==> config.mk <==
export PLATFORM = ihp-sg13g2
export DESIGN_NAME = sra_pipe_unit
export DESIGN_NICKNAME = d
export VERILOG_FILES = /design/src/rtl/sra_pkg.sv /design/src/rtl/sra_abs_sort.sv /design/src/rtl/sra_pipe_unit.sv
export SDC_FILE = /design/constraint.sdc
export NUM_CORES = 1
export LEC_CHECK = 0
export BUFFER_PORTS_ARGS = -buffer_cell sg13g2_buf_2
export CAP_MARGIN = 0
export CORE_MARGIN = 20
export CORE_UTILIZATION = 58
export DETAILED_ROUTE_END_ITERATION = 8
export PLACE_DENSITY = 0.78
export SKIP_LAST_GASP = 1
export SYNTH_ARGS = -nofsm -noshare
export SYNTH_HDL_FRONTEND = slang
export SYNTH_SLANG_ARGS = --single-unit
==> constraint.sdc <==
create_clock -name clk -period 2.9 [get_ports clk]
set_clock_uncertainty 0.05 [all_clocks]
set_input_delay 0.29 -clock clk [delete_from_list [all_inputs] [get_ports clk]]
set_output_delay 0.29 -clock clk [all_outputs]
set_load 0.02 [all_outputs]
==> src/rtl/sra_pkg.sv <==
// -----------------------------------------------------------------------------
// sra_pkg
// Shared constants and stage record types for the pipelined square-root
// approximation (SRA) magnitude unit:
//   |(a,b)| ~= max(x - x/8 + y/2, x),  x = max(|a|,|b|), y = min(|a|,|b|)
//
// Contents
//   SRA_SHIFT_X / SRA_SHIFT_Y : shift amounts for the x/8 and y/2 terms
//   SRA_WIDTH / SRA_TAG_W     : default operand and tag widths
//   sra_s1_t {x,y,tag}        : stage-1 record (sorted magnitudes)
//   sra_s2_t {x,p,q,tag}      : stage-2 record (scaled terms, x kept for the max)
//   sra_s3_t {mag,tag}        : stage-3 record (final estimate)
//   sra_round_shr()           : round-half-up right shift helper
//
// The record types are sized from the default widths. sra_pipe_unit builds
// the same three records locally from its own WIDTH/TAG_W parameters so that
// non-default widths remain fully supported.
// -----------------------------------------------------------------------------
package sra_pkg;

  localparam int SRA_SHIFT_X = 3;
  localparam int SRA_SHIFT_Y = 1;

  localparam int SRA_WIDTH = 16;
  localparam int SRA_TAG_W = 4;

  typedef struct packed {
    logic [SRA_WIDTH-1:0] x;
    logic [SRA_WIDTH-1:0] y;
    logic [SRA_TAG_W-1:0] tag;
  } sra_s1_t;

  typedef struct packed {
    logic [SRA_WIDTH-1:0] x;
    logic [SRA_WIDTH-1:0] p;
    logic [SRA_WIDTH-1:0] q;
    logic [SRA_TAG_W-1:0] tag;
  } sra_s2_t;

  typedef struct packed {
    logic [SRA_WIDTH:0]   mag;
    logic [SRA_TAG_W-1:0] tag;
  } sra_s3_t;

  // Round-half-up right shift of a 32-bit unsigned value: (v + 2^(s-1)) >> s.
  // The caller keeps v far enough below 2^32 that the bias cannot carry out.
  function automatic logic [31:0] sra_round_shr(input logic [31:0] v, input int s);
    logic [31:0] bias;
    bias = 32'd1 << (s - 1);
    return (v + bias) >> s;
  endfunction

endpackage

==> src/rtl/sra_abs_sort.sv <==
// -----------------------------------------------------------------------------
// sra_abs_sort
// Combinational absolute value of two signed operands followed by a
// max/min sort.
//
// Ports
//   a, b : WIDTH-bit two's complement operands
//   x    : max(|a|,|b|) as WIDTH-bit unsigned
//   y    : min(|a|,|b|) as WIDTH-bit unsigned
//
// |-2^(WIDTH-1)| is 2^(WIDTH-1), which is representable as WIDTH-bit
// unsigned, so the negation never wraps into a wrong magnitude.
// -----------------------------------------------------------------------------
module sra_abs_sort #(
  parameter int WIDTH = 16
) (
  input  logic [WIDTH-1:0] a,
  input  logic [WIDTH-1:0] b,
  output logic [WIDTH-1:0] x,
  output logic [WIDTH-1:0] y
);

  logic [WIDTH-1:0] abs_a;
  logic [WIDTH-1:0] abs_b;

  // Two's complement negation evaluated in unsigned WIDTH bits: the most
  // negative input maps onto 2^(WIDTH-1) rather than back to itself.
  assign abs_a = a[WIDTH-1] ? (~a + WIDTH'(1)) : a;
  assign abs_b = b[WIDTH-1] ? (~b + WIDTH'(1)) : b;

  // Equal magnitudes fall into the first branch and give x == y.
  assign x = (abs_a >= abs_b) ? abs_a : abs_b;
  assign y = (abs_a >= abs_b) ? abs_b : abs_a;

endmodule

==> src/rtl/sra_pipe_unit.sv <==
// -----------------------------------------------------------------------------
// sra_pipe_unit
// Three-stage pipelined SRA magnitude estimator with valid/ready handshakes
// on both sides. Accepts one sample per cycle; latency is 3 cycles without
// stalls. A sideband tag travels with every sample, strictly in order.
//
//   S1: x = max(|a|,|b|), y = min(|a|,|b|)
//   S2: p = x - (x >> 3), q = y >> 1
//   S3: t = p + q (WIDTH+1 bits), mag = (t >= x) ? t : x
//
// Ports
//   clk, rst           : clock (rising edge), asynchronous active-high reset
//   in_valid/in_ready  : input handshake, accept on in_valid && in_ready
//   in_a, in_b         : WIDTH-bit signed operands
//   in_tag             : TAG_W-bit sideband tag
//   out_valid/out_ready: output handshake, release on out_valid && out_ready
//   out_mag            : WIDTH+1-bit unsigned magnitude estimate
//   out_tag            : tag belonging to out_mag
//
// Build option
//   SRA_ROUND_EN : when defined, the two shifts round half-up,
//                  (x+4)>>3 and (y+1)>>1; otherwise they truncate. Latency
//                  and handshake behaviour are identical in both builds.
// -----------------------------------------------------------------------------
module sra_pipe_unit
  import sra_pkg::*;
#(
  parameter int WIDTH = SRA_WIDTH,
  parameter int TAG_W = SRA_TAG_W
) (
  input  logic               clk,
  input  logic               rst,
  input  logic               in_valid,
  output logic               in_ready,
  input  logic [WIDTH-1:0]   in_a,
  input  logic [WIDTH-1:0]   in_b,
  input  logic [TAG_W-1:0]   in_tag,
  output logic               out_valid,
  input  logic               out_ready,
  output logic [WIDTH:0]     out_mag,
  output logic [TAG_W-1:0]   out_tag
);

  localparam int WP1 = WIDTH + 1;

  // Stage records at this instance's widths (same layout as the package types).
  typedef struct packed {
    logic [WIDTH-1:0] x;
    logic [WIDTH-1:0] y;
    logic [TAG_W-1:0] tag;
  } s1_t;

  typedef struct packed {
    logic [WIDTH-1:0] x;
    logic [WIDTH-1:0] p;
    logic [WIDTH-1:0] q;
    logic [TAG_W-1:0] tag;
  } s2_t;

  typedef struct packed {
    logic [WIDTH:0]   mag;
    logic [TAG_W-1:0] tag;
  } s3_t;

  s1_t s1_reg, s1_next;
  s2_t s2_reg, s2_next;
  s3_t s3_reg, s3_next;

  logic v1_reg, v2_reg, v3_reg;
  logic adv1, adv2, adv3;
  logic accept;

  // ---------------------------------------------------------------------------
  // Advance chain. The output stage is released only by out_ready; every
  // earlier stage moves when the stage after it is empty or itself moving,
  // so bubbles collapse and a full pipe shifts by one on accept+release.
  // ---------------------------------------------------------------------------
  assign adv3 = v3_reg && out_ready;
  assign adv2 = v2_reg && (!v3_reg || adv3);
  assign adv1 = v1_reg && (!v2_reg || adv2);

  // Held low for the whole time rst is asserted, not just after the edge.
  assign in_ready = !rst && (!v1_reg || adv1);
  assign accept   = in_valid && in_ready;

  // ---------------------------------------------------------------------------
  // S1: absolute values and sort
  // ---------------------------------------------------------------------------
  logic [WIDTH-1:0] sort_x, sort_y;

  sra_abs_sort #(
    .WIDTH (WIDTH)
  ) u_abs_sort (
    .a (in_a),
    .b (in_b),
    .x (sort_x),
    .y (sort_y)
  );

  always_comb begin
    s1_next     = '0;
    s1_next.x   = sort_x;
    s1_next.y   = sort_y;
    s1_next.tag = in_tag;
  end

  // ---------------------------------------------------------------------------
  // S2: scaled terms. x_term <= x always holds, so p never underflows.
  // ---------------------------------------------------------------------------
  logic [WIDTH-1:0] x_term, y_term;

`ifdef SRA_ROUND_EN
  // One extra bit absorbs the rounding bias; the shifted result is back
  // within WIDTH bits because x, y <= 2^(WIDTH-1).
  logic [WIDTH:0] x_biased, y_biased;

  assign x_biased = {1'b0, s1_reg.x} + WP1'(1 << (SRA_SHIFT_X - 1));
  assign y_biased = {1'b0, s1_reg.y} + WP1'(1 << (SRA_SHIFT_Y - 1));
  assign x_term   = WIDTH'(x_biased >> SRA_SHIFT_X);
  assign y_term   = WIDTH'(y_biased >> SRA_SHIFT_Y);
`else
  assign x_term = s1_reg.x >> SRA_SHIFT_X;
  assign y_term = s1_reg.y >> SRA_SHIFT_Y;
`endif

  always_comb begin
    s2_next     = '0;
    s2_next.x   = s1_reg.x;
    s2_next.p   = s1_reg.x - x_term;
    s2_next.q   = y_term;
    s2_next.tag = s1_reg.tag;
  end

  // ---------------------------------------------------------------------------
  // S3: sum and final max against x. t peaks at 1.375 * 2^(WIDTH-1), so the
  // WIDTH+1-bit sum cannot overflow.
  // ---------------------------------------------------------------------------
  logic [WIDTH:0] t_sum, x_ext;

  assign t_sum = {1'b0, s2_reg.p} + {1'b0, s2_reg.q};
  assign x_ext = {1'b0, s2_reg.x};

  always_comb begin
    s3_next     = '0;
    s3_next.mag = (t_sum >= x_ext) ? t_sum : x_ext;
    s3_next.tag = s2_reg.tag;
  end

  // ---------------------------------------------------------------------------
  // Stage registers and valid chain. Data registers load only when their
  // stage takes a new sample, so a stalled output holds its value.
  // ---------------------------------------------------------------------------
  always_ff @(posedge clk or posedge rst) begin
    if (rst) begin
      v1_reg <= 1'b0;
      v2_reg <= 1'b0;
      v3_reg <= 1'b0;
      s1_reg <= '0;
      s2_reg <= '0;
      s3_reg <= '0;
    end else begin
      if (accept) begin
        s1_reg <= s1_next;
      end
      if (adv1) begin
        s2_reg <= s2_next;
      end
      if (adv2) begin
        s3_reg <= s3_next;
      end
      v1_reg <= accept | (v1_reg & ~adv1);
      v2_reg <= adv1   | (v2_reg & ~adv2);
      v3_reg <= adv2   | (v3_reg & ~adv3);
    end
  end

  assign out_valid = v3_reg;
  assign out_mag   = s3_reg.mag;
  assign out_tag   = s3_reg.tag;

endmodule

==> results_dict.tcl, run 1 <==
set metrics [dict create \
    fanout_violations 1 \
    drt_iter0_drc 481 \
    crit_required_ns 3.03 \
    taps 0 \
    crit_buf_inv 5 \
    setup_viol 0 \
    drt_wl_total_mm 25.6 \
    antenna_found_initial 0 \
    cts_hold_buf 0 \
    critPathSlowestCell "or4_1" \
    fillCellCount 1272 \
    metal4_length_mm 1.18 \
    fp.dieH_microns 199 \
    initial_core_util 0.594 \
    area_delta_synth_final_pct 8.88 \
    synth_fp_nets 1012 \
    drc_errors 0 \
    crit_family "simple AND/OR/NAND/NOR gates" \
    rrSetupSlack_ns 0.13 \
    mostFrequentLayoutCells "dfrbpq_1, nand2_1, buf_1, o21ai_1, mux2_1" \
    wl_per_cell_microns 23.8 \
    io_buffers 62 \
    dp_hpwl_mm 20.7 \
    rows 41 \
    yosysTopAreaCellShare 0.370 \
    fin_nets 1114 \
    worst_setup_path_end_kind "flop" \
    status "finished with violations" \
    synth_top_area_cell "dfrbpq_1" \
    setup_ws_ns 0.133 \
    h-tree-depth 4 \
    finalCriticalPeriod_ns 2.77 \
    wl_metal3_mm 10.9 \
    clk_pin_slew_worst_paths_ns 0.03 \
    final_area_sq_um 15900 \
    rsz0062_at_grt "yes" \
    max_stage_delay_ns 0.24 \
    gp_congestion 0.526 \
    diodes 0 \
    hold_viol_final 0 \
    antenna_left 0 \
    clkSinkCount 110 \
    path_depth 18 \
    cts_buffers 17 \
    hold_class "input port to flop" \
    violations "max-fanout violations" \
    final_util 0.647 \
    ir_drop_v 0.00632 \
    maxCapViolations 0 \
    report.final.slew_viol_count 0 \
    ios 63 \
    synth_area_sq_um 14600 \
    dieArea_sq_um 39400 \
    largest_reg_flops 51 \
    cp-endpoint "out_mag[7]" \
    coreArea_sq_um 24500 \
    crit_start "s2_reg[26]" \
    crit_arrival_ns 2.89 \
    fin_crit_sh 0.954 \
    ff2ff_path_depth 18 \
    clk_path_buf_depth 2 \
    path_max_fanout 8 \
    r2r-end "out_mag[7]" \
    grt_pass1_wl_mm 40.8 \
    avgViaCountPerCell 6.45 \
    syn_area_per_cell_sq_um 15.0 \
    fin_setup_tns_ns 0 \
    drt-metal2-wl_mm 13.5 \
    firstDrtPassIters 4 \
    path_class "flop to flop" \
    p_leak_nw 634 \
    synth.distinct_cells 38 \
    overflow 0 \
    cts_tree "built" \
    drive_above_1_share 0.111 \
    cts-root-buf "buf_8" \
    insertion_delay_ns 0.30 \
    tightest_slew_ns 0.285 \
    crit_path_start_kind "flop" \
    r2r_start "s2_reg[26]" \
    yosys_warnings 1 \
    cp_cell_sequence "a22oi_1, buf_4, buf_1, o21ai_1, or4_1, nand4_1, buf_2, and4_2, a221oi_1, o21ai_1, xnor2_1, nor2_2, nor4_1, nor4_2, buf_8, buf_8, and4_1, or4_1" \
    grt_use_total 0.0867 \
    synthCells 972 \
    ys_top_cells_by_area "dfrbpq_1, mux2_1, xnor2_1" \
    dr_total_vias 6932 \
    fin_total_pwr_mw 7.45 \
    grt_pass1_vias 6688 \
    synth_seq_area_share 0.370 \
    dp_slack_ns 0.0688 \
    ys_ff_latch 110 \
    post_dp_cell_area_sq_um 14900 \
    max-slew-margin-rel 0.886 \
    final_common_cell "dfrbpq_1" \
    ys.flop_type "dfrbpq_1" \
    die_w_microns 199 \
    grt_max_degree 17 \
    max_freq_ghz 0.361 \
    p_per_area_nw_per_um2 469 \
]
-- worst min path at each step --
stage                      from     endpoint  depth (start not counted)
CTS                   in_tag[2]    s1_reg[2]                          2
finish                in_tag[2]    s1_reg[2]                          2
detailed placement  out_mag[15]  out_mag[15]                          2
global placement    out_mag[15]  out_mag[15]                          2
floorplan            s1_reg[10]   s1_reg[10]                          2
global route          in_tag[3]    s1_reg[3]                          2
-- cell type report --
| type | count | area, sq um | area share |
|---|---|---|---|
| Multi-Input combinational cell | 741 | 8120 | 0.511 |
| Sequential cell | 110 | 5400 | 0.340 |
| Timing Repair Buffer | 164 | 1390 | 0.0873 |
| Clock buffer | 17 | 749 | 0.0472 |
| Inverter | 40 | 218 | 0.0137 |
| Clock inverter | 2 | 10.9 | 0.000686 |
-- cell families after synthesis --
family / count (synthesis) / synth area share
buffers and inverters: 121 / 0.0749
AOI/OAI and AO/OA: 184 / 0.131
and+or+nand+nor: 398 / 0.247
DFF: 110 / 0.370
xor gates and xnor gates: 79 / 0.0786
muxes: 80 / 0.0997
-- layer usage --
metal	part of all wire	track usage	up-vias
Metal1	-	-	3622
Metal2	0.53	0.224	3109
Metal3	0.43	0.131	198
Metal4	0.046	0.00227	3
Metal5	0.0010	0	-
-- stage by stage --
stage          hold WS [ns]  cells
2_1_floorplan         0.212    972
3_3_place_gp          0.221   1037
3_5_place_dp          0.230   1037
4_1_cts               0.107   1057
5_1_grt               0.106   1074
6_report              0.134   1074
-- cell usage after synthesis (10+ instances only) --
| master | count |
|---|---|
| a21o_1 | 19 |
| a21oi_1 | 42 |
| a221oi_1 | 22 |
| a22oi_1 | 15 |
| and2_1 | 21 |
| and3_1 | 10 |
| buf_1 | 48 |
| buf_4 | 15 |
| buf_8 | 10 |
| dfrbpq_1 | 110 |
| inv_1 | 40 |
| mux2_1 | 79 |
| nand2_1 | 102 |
| nand2b_1 | 35 |
| nand3_1 | 26 |
| nand4_1 | 14 |
| nor2_1 | 65 |
| nor2b_1 | 26 |
| nor3_1 | 27 |
| nor4_1 | 10 |
| o21ai_1 | 82 |
| or2_1 | 19 |
| xnor2_1 | 54 |
| xor2_1 | 25 |
-- power breakdown --
group          switching (mW)  internal [mW]  total, mW
clock                   0.407          0.827       1.24
sequential              0.341           2.76       3.10
combinational            1.61           1.50       3.11
total                    2.35           5.09       7.45
-- timing repair --
action | in CTS | in global routing
endpoints found under the setup margin | 1 | 14
setup buffers | 1 | 19
resized for setup | 0 | 8
pin swaps | 1 | 12
Note: power is estimated with default switching activity, not from simulation.
==> run 2: changes to the inputs <==
--- a/config.mk
+++ b/config.mk
@@ -6,7 +6,7 @@
 export NUM_CORES = 1
 export LEC_CHECK = 0
 export BUFFER_PORTS_ARGS = -buffer_cell sg13g2_buf_2
-export CAP_MARGIN = 0
+export CAP_MARGIN = 40
 export CORE_MARGIN = 20
 export CORE_UTILIZATION = 58
 export DETAILED_ROUTE_END_ITERATION = 8
@@ -14,4 +14,5 @@
 export SKIP_LAST_GASP = 1
 export SYNTH_ARGS = -nofsm -noshare
 export SYNTH_HDL_FRONTEND = slang
+export SYNTH_HIERARCHICAL = 1
 export SYNTH_SLANG_ARGS = --single-unit
==> results_dict.tcl, run 2 <==
set metrics [dict create \
    ir_drop_v 0.0109 \
    crit_path_start_kind "flop" \
    dp_hpwl_mm 21.5 \
    mostFrequentLayoutCells "dfrbpq_1, o21ai_1, nand2_1, buf_1, nor2_1" \
    finalCriticalPeriod_ns 2.95 \
    status "finished with violations" \
    dr_total_vias 7469 \
    overflow 0 \
    synthCells 1015 \
    hold_viol_final 0 \
    fanout_violations 1 \
    power_switching_mw 2.98 \
    largest_reg_flops 51 \
    cts_buffers 17 \
    gp_congestion 0.529 \
    drt_wl_total_mm 27.1 \
    grt_pass1_wl_mm 42.8 \
    tightest_slew_ns 0.546 \
    p_per_area_nw_per_um2 516 \
    crit_start "s2_reg[5]" \
    drt_iter0_drc 550 \
    maxCapViolations 0 \
    dp_slack_ns -0.0769 \
    grt_use_total 0.0894 \
    worst_setup_path_end_kind "flop" \
    hold_slack_ns 0.133 \
    path_max_fanout 7 \
    antenna_left 0 \
    diodes 0 \
    fin_nets 1180 \
    cts-root-buf "buf_8" \
    dieArea_sq_um 40100 \
    area_delta_synth_final_pct 11.7 \
    p_seq_frac 0.378 \
    h-tree-depth 4 \
    cts_tree "built" \
    grt_pass1_vias 7038 \
    r2r_start "s2_reg[5]" \
    final_common_cell "dfrbpq_1" \
    avgViaCountPerCell 6.55 \
    die_w_microns 200 \
    synth_fp_nets 1055 \
    rsz0062_at_grt "yes" \
    setup_viol 11 \
    report.final.slew_viol_count 0 \
    path_class "flop to flop" \
    drc_errors 0 \
    final_util 0.672 \
    synth_area_sq_um 14900 \
    crit_arrival_ns 3.08 \
    p_leak_nw 609 \
    yosys_warnings 4 \
    syn_area_per_cell_sq_um 14.7 \
    p_clk_frac 0.144 \
    hold_class "input port to flop" \
    taps 0 \
    io_buffers 62 \
    setup_ws_ns -0.0542 \
    power_frac_comb 0.478 \
    insertion_delay_ns 0.30 \
    clkSinkCount 110 \
    fin_setup_tns_ns -0.309 \
    max_freq_ghz 0.338 \
    clk_pin_slew_worst_paths_ns 0.03 \
    rows 41 \
    clk_path_buf_depth 2 \
    grt_max_degree 17 \
    fp.dieH_microns 200 \
    wl_per_cell_microns 23.8 \
    coreArea_sq_um 24800 \
    hp-start "in_tag[3]" \
    antenna_found_initial 0 \
    firstDrtPassIters 5 \
    sw_frac_of_total 0.347 \
    drive_above_1_share 0.114 \
    violations "max-fanout violations, negative setup slack" \
    ios 63 \
    max-slew-margin-rel 0.782 \
    crit_required_ns 3.03 \
    fin_crit_sh 1.02 \
    cts_hold_buf 0 \
    internal_power_mw 5.60 \
    initial_core_util 0.601 \
]
## run 2: power groups by stage
stage	clock, mW	sequential, mW	combinational (mW)
after CTS	1.25	3.24	3.75
after detailed placement	0	3.26	3.66
after floorplan	0	3.09	3.03
after global placement	0	3.24	3.60
final	1.24	3.24	4.10
after global routing	1.31	3.32	4.50
## run 2: through the flow
stage / std cells / instance area [sq um] / power (mW)
floorplan: 1015 / 14900 / 6.12
global placement: 1099 / 15500 / 6.84
detailed placement: 1099 / 15500 / 6.92
CTS: 1123 / 16300 / 8.25
global route: 1140 / 16600 / 9.13
finish: 1140 / 16600 / 8.58
## run 2: per-layer routing
layer	global-route usage	wire, microns	part of all wire
Metal5	0	0	0
Metal2	0.229	14000	0.52
Metal4	0	1470	0.054
Metal3	0.138	11600	0.43
## run 2: critical path, cell delays in order, from the launching register on
cell	delay, ns
dfrbpq_2	0.20
a22oi_1	0.14
o21ai_1	0.09
buf_2	0.11
a221oi_1	0.25
a21oi_2	0.10
a221oi_1	0.20
buf_8	0.13
buf_1	0.11
a221oi_1	0.10
o21ai_1	0.24
or3_1	0.14
o21ai_1	0.07
or4_1	0.22
a221oi_1	0.19
buf_2	0.13
nor3_2	0.05
buf_2	0.10
a221oi_1	0.14
nand2b_1	0.07
## run 2: final cells by class
cell class | instances | area, sq um
multi-input cells | 801 | 8800
fillers | 1242 | 8140
flip-flops and latches | 110 | 5400
repair buffers | 176 | 1480
clock buffers | 17 | 749
inverters | 34 | 191
clock inverters | 2 | 10.9
## run 2: final timing paths
kind                                     to  slack [ns]  cells past startpoint
worst max-delay path            out_mag[13]       -0.05                     19
worst max register to register  out_mag[13]       -0.05                     19
min in group asynchronous            v1_reg        0.27                      2
max in group asynchronous         s1_reg[1]        1.77                      5
worst min-delay path              s1_reg[3]        0.13                      2
worst min register to register  out_mag[15]        0.23                      2
## run 2: timing repair
| item | CTS | global route |
|---|---|---|
| endpoints found under the setup margin | 15 | 15 |
| pin swaps | 9 | 45 |
| resized for setup | 5 | 29 |
| setup buffers | 5 | 18 |
==> run 3: changes to the inputs <==
==> constraint.sdc (replaced) <==
create_clock -name clk -period 2.9 [get_ports clk]
set_clock_uncertainty 0.05 [all_clocks]
set_input_delay 0.435 -clock clk [delete_from_list [all_inputs] [get_ports clk]]
set_output_delay 0.435 -clock clk [all_outputs]
set_load 0.02 [all_outputs]
==> results_dict.tcl, run 3 (synthesized netlist as in run 2, its figures left out) <==
set metrics [dict create \
    fillCellCount 1210 \
    crit_path_start_kind "flop" \
    power_switching_mw 3.03 \
    p_leak_nw 606 \
    dieArea_sq_um 40100 \
    finalCriticalPeriod_ns 2.96 \
    avgViaCountPerCell 6.57 \
    power_frac_comb 0.487 \
    area_delta_synth_final_pct 12.7 \
    max_stage_delay_ns 0.24 \
    coreArea_sq_um 24800 \
    setup_viol 9 \
    overflow 0 \
    clkSinkCount 110 \
    die_w_microns 200 \
    cts_buffers 17 \
    crit_arrival_ns 3.10 \
    hold_viol_final 0 \
    seq_area_sq_um 5400 \
    io_buffers 62 \
    dp_hpwl_mm 21.8 \
    maxCapViolations 0 \
    metal4_length_mm 1.68 \
    ir_drop_v 0.00677 \
    drive_above_1_share 0.121 \
    drc_errors 0 \
    ff2ff_path_depth 20 \
    fin_setup_tns_ns -0.318 \
    final_area_sq_um 16800 \
    antenna_left 0 \
    h-tree-depth 4 \
    path_class "flop to flop" \
    diodes 0 \
    worst_setup_path_end_kind "flop" \
    drt_iter0_drc 616 \
    largest_reg_flops 51 \
    clk_pin_slew_worst_paths_ns 0.03 \
    rsz0062_at_grt "yes" \
    p_clk_frac 0.142 \
    fp.dieH_microns 200 \
    fin_crit_sh 1.02 \
    fin_nets 1191 \
    taps 0 \
    antenna_found_initial 0 \
    internal_power_mw 5.73 \
    critPathSlowestCell "or4_1" \
    gp_congestion 0.523 \
    hold_class "flop to flop" \
    crit_start "s2_reg[5]" \
    drt-metal2-wl_mm 14.1 \
    drt_wl_total_mm 27.7 \
    firstDrtPassIters 5 \
    wl_metal3_mm 11.9 \
    crit_buf_inv 5 \
    grt_max_degree 17 \
    path_max_fanout 3 \
    clk_path_buf_depth 2 \
    max_freq_ghz 0.338 \
    cts_hold_buf 0 \
    final_common_cell "dfrbpq_1" \
    cts_tree "built" \
    hold_slack_ns 0.230 \
    grt_use_total 0.0911 \
    grt_pass1_vias 7076 \
    max-slew-margin-rel 0.773 \
    mostFrequentLayoutCells "dfrbpq_1, buf_1, o21ai_1, nand2_1, nor2_1" \
    dp_slack_ns -0.0826 \
    fanout_violations 1 \
    crit_family "compound AO/OA/AOI/OAI gates" \
    multiInputGateArea_sq_um 8840 \
    insertion_delay_ns 0.30 \
    cts-root-buf "buf_8" \
    ios 63 \
    crit_required_ns 3.04 \
    violations "max-fanout violations, negative setup slack" \
    setup_ws_ns -0.0610 \
    post_dp_cell_area_sq_um 15500 \
    p_per_area_nw_per_um2 522 \
    grt_pass1_wl_mm 43.7 \
    dr_total_vias 7567 \
    r2r-end "out_mag[13]" \
    initial_core_util 0.601 \
    path_depth 20 \
    r2r_start "s2_reg[5]" \
    report.final.slew_viol_count 0 \
    sw_frac_of_total 0.346 \
    cp-endpoint "out_mag[13]" \
    p_seq_frac 0.371 \
    rrSetupSlack_ns -0.06 \
    cp_cell_sequence "a22oi_1, o21ai_1, buf_2, nand2_1, a221oi_1, buf_2, mux2_1, o21ai_1, o21ai_1, nand3_1, a221oi_1, buf_2, nor4_2, or4_1, a221oi_1, buf_2, nor3_2, buf_1, a221oi_1, nand2b_1" \
    wl_per_cell_microns 24.1 \
    status "finished with violations" \
    tightest_slew_ns 0.569 \
    rows 41 \
]
[run 3: cell types whose count changed in the layout (fill, tap and decap cells not counted), moves of 2 or more]
cell | before | now
a21oi_1 | 49 | 43
a21oi_2 | 3 | 9
buf_1 | 97 | 105
buf_2 | 74 | 76
buf_8 | 5 | 7
[run 3: final cells by class]
type | count | area share
Timing Repair Buffer | 187 | 0.0949
Sequential cell | 110 | 0.322
Multi-Input combinational cell | 801 | 0.527
Clock inverter | 2 | 0.000649
Inverter | 34 | 0.0114
Clock buffer | 17 | 0.0447
[run 3: layer usage]
metal | share of wire | GRT usage | vias to the layer above
Metal1 | - | - | 3902
Metal2 | 0.51 | 0.229 | 3392
Metal3 | 0.43 | 0.143 | 268
Metal4 | 0.061 | 0.00190 | 5
Metal5 | 0.0010 | 0 | -
[run 3: worst min-delay path by stage]
| stage | endpoint | depth (start not counted) | startpoint | slack, ns |
|---|---|---|---|---|
| floorplan | s2_reg[39] | 2 | s2_reg[39] | 0.21 |
| global placement | out_mag[15] | 2 | out_mag[15] | 0.22 |
| detailed placement | out_mag[16] | 2 | out_mag[16] | 0.23 |
| CTS | out_mag[16] | 2 | out_mag[16] | 0.23 |
| global route | s2_reg[35] | 2 | s2_reg[35] | 0.26 |
| finish | out_mag[16] | 2 | out_mag[16] | 0.23 |
[run 3: what timing repair did]
item,4_1_cts,5_1_grt
endpoints found under the setup margin,14,15
gates resized for setup,5,40
pin swaps,8,45
gates cloned,0,0
setup buffers,5,29
[run 3: through the flow]
stage / cells / power (mW) / utilization
floorplan: 1015 / 6.12 / -
detailed placement: 1099 / 6.93 / 0.627
finish: 1151 / 8.75 / 0.677
CTS: 1123 / 8.24 / 0.660
global placement: 1099 / 6.85 / 0.627
global route: 1151 / 9.30 / 0.677
[run 3: worst register-to-register path: stages (launching register included)]
cell,delay [ns]
dfrbpq_2,0.21
a22oi_1,0.09
o21ai_1,0.18
buf_2,0.13
nand2_1,0.08
a221oi_1,0.19
buf_2,0.14
mux2_1,0.11
o21ai_1,0.07
o21ai_1,0.15
nand3_1,0.14
a221oi_1,0.18
buf_2,0.14
nor4_2,0.05
or4_1,0.24
a221oi_1,0.21
buf_2,0.14
nor3_2,0.05
buf_1,0.11
a221oi_1,0.14
nand2b_1,0.07
[run 3: power groups by stage]
stage | registers [mW] | clock network, mW | logic, mW
after floorplan | 3.09 | 0 | 3.03
after global placement | 3.24 | 0 | 3.61
after detailed placement | 3.27 | 0 | 3.67
after CTS | 3.25 | 1.26 | 3.72
after global routing | 3.33 | 1.31 | 4.66
final | 3.25 | 1.24 | 4.26
